===== config.mk =====
export PLATFORM = ihp-sg13g2
export DESIGN_NAME = spi_master
export DESIGN_NICKNAME = d
export VERILOG_FILES = /design/src/rtl/spi_pkg.sv /design/src/rtl/spi_clkgen.sv /design/src/rtl/spi_master.sv
export SDC_FILE = /design/constraint.sdc
export NUM_CORES = 1
export LEC_CHECK = 0
export BUFFER_PORTS_ARGS = -buffer_cell sg13g2_buf_2
export CAP_MARGIN = 25
export CORE_ASPECT_RATIO = 1.2
export CORE_MARGIN = 22
export CORE_UTILIZATION = 50
export DETAILED_ROUTE_END_ITERATION = 12
export GPL_ROUTABILITY_DRIVEN = 0
export PLACE_DENSITY = 0.72
export SKIP_CTS_REPAIR_TIMING = 1
export SYNTH_ARGS = -nofsm -noshare
export SYNTH_HDL_FRONTEND = slang
export SYNTH_SLANG_ARGS = --single-unit

===== constraint.sdc =====
create_clock -name PCLK -period 2.8 [get_ports PCLK]
set_input_delay 0 -clock PCLK [delete_from_list [all_inputs] [get_ports PCLK]]
set_output_delay 0 -clock PCLK [all_outputs]
set_load 0.01 [all_outputs]

===== src/rtl/spi_pkg.sv =====
// spi_pkg: shared FSM state encoding and default widths for the SPI master
package spi_pkg;
  localparam int DWIDTH_DEF = 8;
  localparam int DIVW_DEF = 8;
  typedef enum logic [2:0] {S_IDLE, S_LEAD, S_XFER, S_TRAIL, S_DONE} spi_state_e;
endpackage


===== src/rtl/spi_clkgen.sv =====
// spi_clkgen: half-period divider, one-cycle tick every i_div+1 enabled cycles
module spi_clkgen
  import spi_pkg::*;
#(
  parameter int DIVW = DIVW_DEF
) (
  input  logic            PCLK,
  input  logic            PRESETn,
  input  logic            i_en,
  input  logic [DIVW-1:0] i_div,
  output logic            o_tick
);
  logic [DIVW-1:0] r_cnt;
  assign o_tick = i_en && (r_cnt == i_div);
  // count up to i_div then wrap; held at zero while idle so each frame starts aligned
  always_ff @(posedge PCLK or negedge PRESETn)
    if (!PRESETn) r_cnt <= '0;
    else r_cnt <= (!i_en || o_tick) ? '0 : r_cnt + DIVW'(1);
endmodule


===== src/rtl/spi_master.sv =====
// spi_master: single-frame SPI master with configurable CPOL/CPHA and SCLK divider
module spi_master
  import spi_pkg::*;
#(
  parameter int DWIDTH = DWIDTH_DEF,
  parameter int DIVW = DIVW_DEF
) (
  input  logic              PCLK,
  input  logic              PRESETn,
  input  logic              start,
  input  logic [DWIDTH-1:0] tx_data,
  input  logic [DIVW-1:0]   clk_div,
  input  logic              cpol,
  input  logic              cpha,
  input  logic              miso,
  output logic              sclk,
  output logic              mosi,
  output logic              cs_n,
  output logic [DWIDTH-1:0] rx_data,
  output logic              busy,
  output logic              done
);
  localparam int EW = $clog2(2 * DWIDTH + 1);
  localparam logic [EW-1:0] LAST = EW'(2 * DWIDTH);
  spi_state_e        r_state;
  logic [DIVW-1:0]   r_div;
  logic              r_cpol, r_cpha, r_sclk, r_mosi, r_cs_n, r_busy, r_done;
  logic [DWIDTH-1:0] r_tx, r_rx, r_rx_data;
  logic [EW-1:0]     r_edge;
  logic              w_tick, w_run, w_sample;
  logic [EW-1:0]     w_edge;
  assign w_run = (r_state == S_LEAD) || (r_state == S_XFER) || (r_state == S_TRAIL);
  assign w_edge = r_edge + EW'(1);
  assign w_sample = w_edge[0] ^ r_cpha;
  assign sclk = r_sclk;
  assign mosi = r_mosi;
  assign cs_n = r_cs_n;
  assign rx_data = r_rx_data;
  assign busy = r_busy;
  assign done = r_done;
  spi_clkgen #(.DIVW(DIVW)) u_clkgen (
    .PCLK(PCLK),
    .PRESETn(PRESETn),
    .i_en(w_run),
    .i_div(r_div),
    .o_tick(w_tick)
  );
  // frame sequencer: latches the configuration at start, then walks LEAD/XFER/TRAIL/DONE
  always_ff @(posedge PCLK or negedge PRESETn)
    if (!PRESETn) begin
      r_state <= S_IDLE;
      r_div <= '0;
      r_cpol <= 1'b0;
      r_cpha <= 1'b0;
      r_sclk <= 1'b0;
      r_mosi <= 1'b0;
      r_cs_n <= 1'b1;
      r_busy <= 1'b0;
      r_done <= 1'b0;
      r_tx <= '0;
      r_rx <= '0;
      r_rx_data <= '0;
      r_edge <= '0;
    end else begin
      r_done <= 1'b0;
      case (r_state)
        S_IDLE: begin
          r_sclk <= cpol;
          r_mosi <= 1'b0;
          if (start) begin
            r_state <= S_LEAD;
            r_cs_n <= 1'b0;
            r_busy <= 1'b1;
            r_div <= clk_div;
            r_cpol <= cpol;
            r_cpha <= cpha;
            r_edge <= '0;
            r_tx <= cpha ? tx_data : {tx_data[DWIDTH-2:0], 1'b0};
            r_mosi <= !cpha && tx_data[DWIDTH-1];
          end
        end
        S_LEAD: if (w_tick) r_state <= S_XFER;
        S_XFER: if (w_tick) begin
          r_sclk <= ~r_sclk;
          r_edge <= w_edge;
          if (w_sample) r_rx <= {r_rx[DWIDTH-2:0], miso};
          else if (w_edge != LAST) begin
            r_mosi <= r_tx[DWIDTH-1];
            r_tx <= {r_tx[DWIDTH-2:0], 1'b0};
          end
          if (w_edge == LAST) r_state <= S_TRAIL;
        end
        S_TRAIL: if (w_tick) begin
          r_state <= S_DONE;
          r_cs_n <= 1'b1;
          r_done <= 1'b1;
          r_rx_data <= r_rx;
        end
        S_DONE: begin
          r_state <= S_IDLE;
          r_busy <= 1'b0;
          r_mosi <= 1'b0;
          r_sclk <= r_cpol;
        end
        default: r_state <= S_IDLE;
      endcase
    end
endmodule


==> run summary, run 1 <==
Cell variety after synth: 30
Design Power: 2.17 mW
simple-gate share of the synthesized area: 0.144
CP max stage delay: 300 ps
largest net degree at the start of global routing: 9
clock-pin transition on the worst setup and hold timing paths: 50 ps
number of diodes: 0
Core ar.: 9450 um2
Hold Path Cell Cnt: 4
Via density: 6.20
R2R Setup Slk: 1220 ps
io pins: 35
critical path launch point: u_clkgen.r_cnt[1]$_DFF_PN0_
Initial DRC Count: 93
post-synthesis sequential area ratio: 0.562
Final min period: 1580 ps
Post-Synthesis Cell Area: 4790 um2
Setup TNS: 0 ps
RSZ-0062 raised after global routing: no
global-route wire length before repair: 11400 um
pwr dens: 401 nW/um2
share of the cycle needed by the critical path after routing: 0.566
status: complete, no violations
crit-path cells: xor2_1, nor4_2, and2_1, buf_1, a22oi_1, mux2_1
DRC errors left: 0
peak supply drop: 3.08 mV
number of global-route vias before repair: 1923
max-slew violation count: 0
CTS tree: built
critical path startpoint category: register
CP Max Fanout: 8
Slew @ Worst Pin: 423 ps
Num CTS Buffers: 9
worst slack, placed: 1230 ps
Routed WL per cell: 24.2 um
most frequent cells in the layout: 55 x dfrbpq_1, 35 x mux2_1, 34 x buf_2
H-tree Lvls: 3
CTS root buf: buf_4
worst setup margin: 1220 ps
synthesis-stage register bit count: 55
gr usage total: 0.0507
cell taking the most area after synthesis: dfrbpq_1
clock latency on the worst-skew pair: 240 ps
Die Y: 151 um
DP Wirelength: 5590 um
Syn Area/Cell: 20.2 um2
WP data arrival: 1700 ps
via count: 1848
critical path class: register to register
Worst R2R Path Depth: 6
HP Class: input pin to register
top-area cell type share of the netlist area: 0.562
# Taps: 0
commonest non-fill, non-tap cell in the layout: dfrbpq_1
Max Fclk: 0.631 GHz
Die Area: 20200 um2
final setup violation count: 0
largest family of logic cells by synthesized area: simple AND/OR/NAND/NOR gates
Routed Antenna Nets: 0
post-synthesis xor/xnor area fraction: 0.0484
row count: 28
CTS sink count: 55
synthesis-to-finish area growth: 13.1%
Critical Path RT: 2920 ps
Synthesis Warnings: 1
Max Cap Viol: 0
CP Depth: 6
post-synthesis mux area share: 0.132
synth top area cells: dfrbpq_1 56%, mux2_1 13%, a21oi_1 4.0%
Overflow after GRT: 0
Top delay family on crit path: simple AND/OR/NAND/NOR gates
Port-buffer cells: 34
slew margin rel.: 0.831
NumNets Final: 321
fraction of layout cells with a size suffix above 1: 0.154
Detailed Route WL: 7220 um
clock buffer depth: 2
max-fanout violation count: 0
initial core utilization: 0.507
chip width: 133 um
Buf/Inv on CP: 1
worst setup path endpoint: r_tx[5]$_DFFE_PN0P_
post-synthesis compound-gate area fraction: 0.0768
Syn Inst Count: 237
Post-Syn Nets: 259
# fillers: 492
static leakage: 283 nW
post-layout util: 0.574
drt first pass iters: 4
Crit. End Element: register
Worst Skew: 3.97 ps
endpoints failing hold: 0
R2R Path End: r_tx[5]$_DFFE_PN0P_
R2R Path Start: u_clkgen.r_cnt[1]$_DFF_PN0_
initial antenna violation count: 0
CP max stage cell: nor4_2
==> worst min path at each step <==
stage,slack [ps],end,from
6_report,90,r_tx[0]$_DFFE_PN0P_,start
3_3_place_gp,190,r_div[3]$_DFFE_PN0P_,clk_div[3]
5_1_grt,80,r_tx[4]$_DFFE_PN0P_,tx_data[4]
2_1_floorplan,100,busy$_DFFE_PN0P_,PRESETn
3_5_place_dp,190,r_rx[0]$_DFFE_PN0P_,miso
4_1_cts,-60,r_div[4]$_DFFE_PN0P_,clk_div[4]
==> metrics by stage <==
step	area, um2	cells	hold WS [ps]
floorplan	4790	237	97.0
global placement	5090	276	192
detailed placement	5090	276	194
CTS	5230	286	-57.0
global route	5420	298	81.4
finish	5420	298	88.8
==> registers in the layout, indices dropped and copies added (netlist names), 3 cells and up <==
register,cells
r_div,8
r_rx,8
r_tx,8
rx_data,8
u_clkgen.r_cnt,8
r_edge,5
r_state,3
==> Yosys cell counts (all sizes together) <==
| cell type | n |
|---|---|
| a21o | 3 |
| buf | 12 |
| a22oi | 4 |
| nand4 | 5 |
| xnor2 | 4 |
| xor2 | 12 |
| dfrbpq | 55 |
| nand3 | 10 |
| nand2b | 2 |
| nand3b | 1 |
| nor2 | 23 |
| inv | 7 |
| nor2b | 11 |
| o21ai | 9 |
| and4 | 1 |
| or4 | 2 |
| nor4 | 2 |
| a21oi | 21 |
| nand2 | 7 |
| a221oi | 1 |
| or2 | 1 |
| and2 | 4 |
| mux2 | 35 |
| nor3 | 1 |
| or3 | 2 |
| and3 | 2 |
==> cells by family (layout without fill, tap and decap cells) <==
| logic type | count (synthesis) | count (layout) |
|---|---|---|
| compound gates | 38 | 38 |
| xor+xnor | 16 | 16 |
| buf+inv | 19 | 80 |
| flops | 55 | 55 |
| mux | 35 | 35 |
| simple gates | 74 | 74 |
==> worst register-to-register path: stages, from the launching register on <==
cell and delay, ps:
dfrbpq_1 220, xor2_1 120, nor4_2 300, and2_1 190, buf_1 160, a22oi_1 280
mux2_1 200
==> power breakdown <==
group	switching [mW]	internal, mW
Clock	0.154	0.119
Sequential	0.102	1.35
Combinational	0.217	0.227
Total	0.473	1.70
==> final cells by class <==
class	instances	area [um2]	share of cell area
sequential	55	2690	0.497
inverter	7	38.1	0.00703
clock buffer	9	131	0.0241
multi-input combinational	163	1930	0.355
clock inverter	1	5.44	0.00100
timing repair buffer	63	628	0.116
==> layer usage <==
layer | routed length [um] | share of wire | vias up | GRT usage
Metal2 | 3880 | 0.54 | 831 | 0.127
Metal3 | 3160 | 0.44 | 30 | 0.0802
Metal1 | - | - | 987 | -
Metal5 | 0 | 0 | - | 0
Metal4 | 168 | 0.023 | 0 | 0.00114
(Power assumes the default switching activity.)
==> inputs of run 2 (changes only) <==
- ABC_AREA: unset -> 1
- PLACE_DENSITY: 0.72 -> 0.75
- clock period: 2.8 -> 1.43 ns (I/O delays scaled with it)
==> run 2 against run 1 <==
  * First-iteration DRC count fell by 28%
  * Critical path type unchanged
  * Clock-buffer cell count unchanged
  * Power up 110%
  * Via count up 15%
  * Clock power is 100% higher
  * Critical path depth grew 3
  * Setup slack got worse by 1200 ps
  * Sequential power grew 97%
  * Largest power group unchanged
  * Synthesized cell count up 22%
  * Sequential share of layout area is 0.91 points lower
==> run summary, run 2 <==
status: complete, no violations
DRC errors left: 0 (unchanged)
hold worst-path end: r_tx[0]$_DFFE_PN0P_
final setup violation count: 0 (unchanged)
Syn Area/Cell: 16.8 um2 (-17%)
critical path startpoint category: register
Crit. End Element: register
Port-buffer cells: 34 (unchanged)
hold_sp: tx_data[0]
most frequent cells in the layout: 67 x nand2_1, 55 x dfrbpq_1, 35 x buf_2
area of the multi-input gates: 1820 um2 (-5.4%)
fraction of layout cells with a size suffix above 1: 0.144 (-0.0103)
DP Wirelength: 6030 um (+7.8%)
Via density: 5.91 (-4.7%)
crit-path cells: xnor2_1, nand2_1, nor2_1, nand2_2, inv_1, nand3b_1, buf_4, buf_1, o21ai_1
NumNets Final: 384 (+20%)
Switching Share: 0.250 (+0.0326)
number of global-route vias before repair: 2078 (+8.1%)
via count: 2133 (+15%)
initial antenna violation count: 0 (unchanged)
critical path launch point: u_clkgen.r_cnt[0]$_DFF_PN0_
most common cell in the netlist: nand2_1
clock buffer depth: 2 (unchanged)
Detailed Route WL: 8090 um (+12%)
Post-Syn Nets: 310 (+20%)
Max Cap Viol: 0 (unchanged)
Overflow after GRT: 0 (unchanged)
R2R Setup Slk: 50 ps (-1170 ps)
H-tree Lvls: 3 (unchanged)
Top delay family on crit path: simple AND/OR/NAND/NOR gates
gr usage total: 0.0563 (+0.00555)
pwr dens: 838 nW/um2 (+110%)
Final min period: 1380 ps (-205 ps)
worst slack, placed: 48.2 ps (-1180 ps)
clock-pin transition on the worst setup and hold timing paths: 50 ps (about the same)
# fillers: 509 (+3.5%)
synthesis-stage register bit count: 55 (unchanged)
R2R Path Start: u_clkgen.r_cnt[0]$_DFF_PN0_
worst setup margin: 50.9 ps (-1170 ps)
critical path class: register to register
initial core utilization: 0.511 (+0.00346)
share of the cycle needed by the critical path after routing: 0.964 (+0.399)
commonest non-fill, non-tap cell in the layout: nand2_1
ys flop type: dfrbpq_1
Routed Antenna Nets: 0 (unchanged)
CP max stage cell: dfrbpq_1
Worst Skew: 3.39 ps (-0.589 ps)
CTS tree: built
Die Y: 152 um (+0.24%)
Reg power frac: 0.622 (-0.048)
CP Max Fanout: 6 (-2)
clock network power share: 0.118 (-0.008)
static leakage: 274 nW (-3.1%)
Synthesis Warnings: 1 (unchanged)
HP Class: input pin to register
Buf/Inv on CP: 3 (+2)
Core ar.: 9450 um2 (unchanged)
slew margin rel.: 0.912 (+0.0802)
Design Power: 4.63 mW (+110%)
CP max stage delay: 220 ps (-80 ps)
Net Sw Power: 1.16 mW (+140%)
Num CTS Buffers: 9 (unchanged)
synthesis-to-finish area growth: 14.4%
WP data arrival: 1480 ps (-220 ps)
Max Fclk: 0.725 GHz (+15%)
Post-Synthesis Cell Area: 4830 um2 (+0.68%)
Routed WL per cell: 22.4 um (-7.5%)
clock latency on the worst-skew pair: 240 ps (about the same)
endpoints failing hold: 0 (unchanged)
dpl cells: 337 (+22%)
Die Area: 20300 um2 (+0.47%)
non-filler cells, final: 361 (+21%)
Critical Path RT: 1530 ps (-1390 ps)
io pins: 35 (unchanged)
top-area cell type share of the netlist area: 0.558 (-0.00382)
Worst R2R Path Depth: 9 (+3)
Syn Inst Count: 288 (+22%)
Cell variety after synth: 24 (-20%)
global-route wire length before repair: 12700 um (+11%)
Post-synth top cells: 67 x nand2_1, 55 x dfrbpq_1, 34 x o21ai_1
Comb pwr share: 0.260 (+0.056)
cell taking the most area after synthesis: dfrbpq_1
post-synthesis sequential area ratio: 0.558 (-0.00382)
R2R Path End: r_rx[1]$_DFFE_PN0P_
Setup TNS: 0 ps (unchanged)
# Taps: 0 (unchanged)
chip width: 134 um (+0.22%)
synth top area cells: dfrbpq_1 56%, nand2_1 10%, o21ai_1 6.4%
max-slew violation count: 0 (unchanged)
Initial DRC Count: 67 (-28%)
Slew @ Worst Pin: 222 ps (-201 ps)
row count: 28 (unchanged)
Storage cell area: 2690 um2 (unchanged)
CTS root buf: buf_4
peak supply drop: 7.49 mV (+140%)
Internal: 3.47 mW (+100%)
largest net degree at the start of global routing: 9 (unchanged)
CTS sink count: 55 (unchanged)
max-fanout violation count: 0 (unchanged)
drt first pass iters: 4 (unchanged)
number of diodes: 0 (unchanged)
Hold Path Cell Cnt: 5 (+1)
run 2: cell count changes after synthesis, moves of 7 or more:
cell / delta
nand2_1: +60
o21ai_1: +25
inv_1: +23
mux2_1: -21
a21oi_1: -11
xor2_1: -10
nor3_1: +9
nor2b_1: -7
run 2: kinds of logic after synthesis:
logic type,Yosys count,synth area share
muxes,14,0.0526
AOI/OAI and AO/OA,46,0.0880
buffers and inverters,40,0.0643
and+or+nand+nor,122,0.204
DFF,55,0.558
xor gates and xnor gates,11,0.0331
run 2: how the worst max path moves through the flow:
stage,end,slack (ps),cells past startpoint
after floorplan,r_tx[1]$_DFFE_PN0P_,350,9
after global placement,r_rx[4]$_DFFE_PN0P_,90,9
after detailed placement,r_rx[1]$_DFFE_PN0P_,50,8
after CTS,r_rx[1]$_DFFE_PN0P_,-10,8
after global routing,r_rx[3]$_DFFE_PN0P_,-20,10
final,r_rx[1]$_DFFE_PN0P_,50,9
run 2: worst min-delay path, cell delays in order:
cell and delay (ps):
buf_2 60, inv_1 40, nor3_1 40, nand3_1 40, nand2_1 50
run 2: cell type report:
cell class | instances | area share
Sequential cell | 55 | 0.488
Multi-Input combinational cell | 193 | 0.330
Timing Repair Buffer | 73 | 0.128
Inverter | 30 | 0.0296
Clock buffer | 9 | 0.0237
Clock inverter | 1 | 0.000986
run 2: per-layer routing:
metal   up-vias  routed length (um)  part of all wire  GRT usage
Metal1     1130                   -                 -          -
Metal2      958                4620              0.57      0.153
Metal3       45                3290              0.41     0.0800
Metal4        0                 178             0.022          0
Metal5        -                   0                 0          0
run 2: power groups by stage:
stage / clock network, mW / logic, mW / registers, mW
6_report: 0.547 / 1.20 / 2.88
4_1_cts: 0.558 / 1.17 / 2.88
3_5_place_dp: 0 / 1.15 / 2.91
2_1_floorplan: 0 / 0.888 / 2.87
5_1_grt: 0.607 / 1.35 / 2.91
3_3_place_gp: 0 / 1.12 / 2.90
run 2: per-stage QoR:
stage / hold WS (ps) / util / cell area, um2
final: 31.2 / 0.584 / 5520
after CTS: -71.3 / 0.562 / 5310
after global placement: 175 / 0.547 / 5170
after detailed placement: 180 / 0.547 / 5170
after floorplan: 97.0 / - / 4830
after global routing: 14.6 / 0.584 / 5520
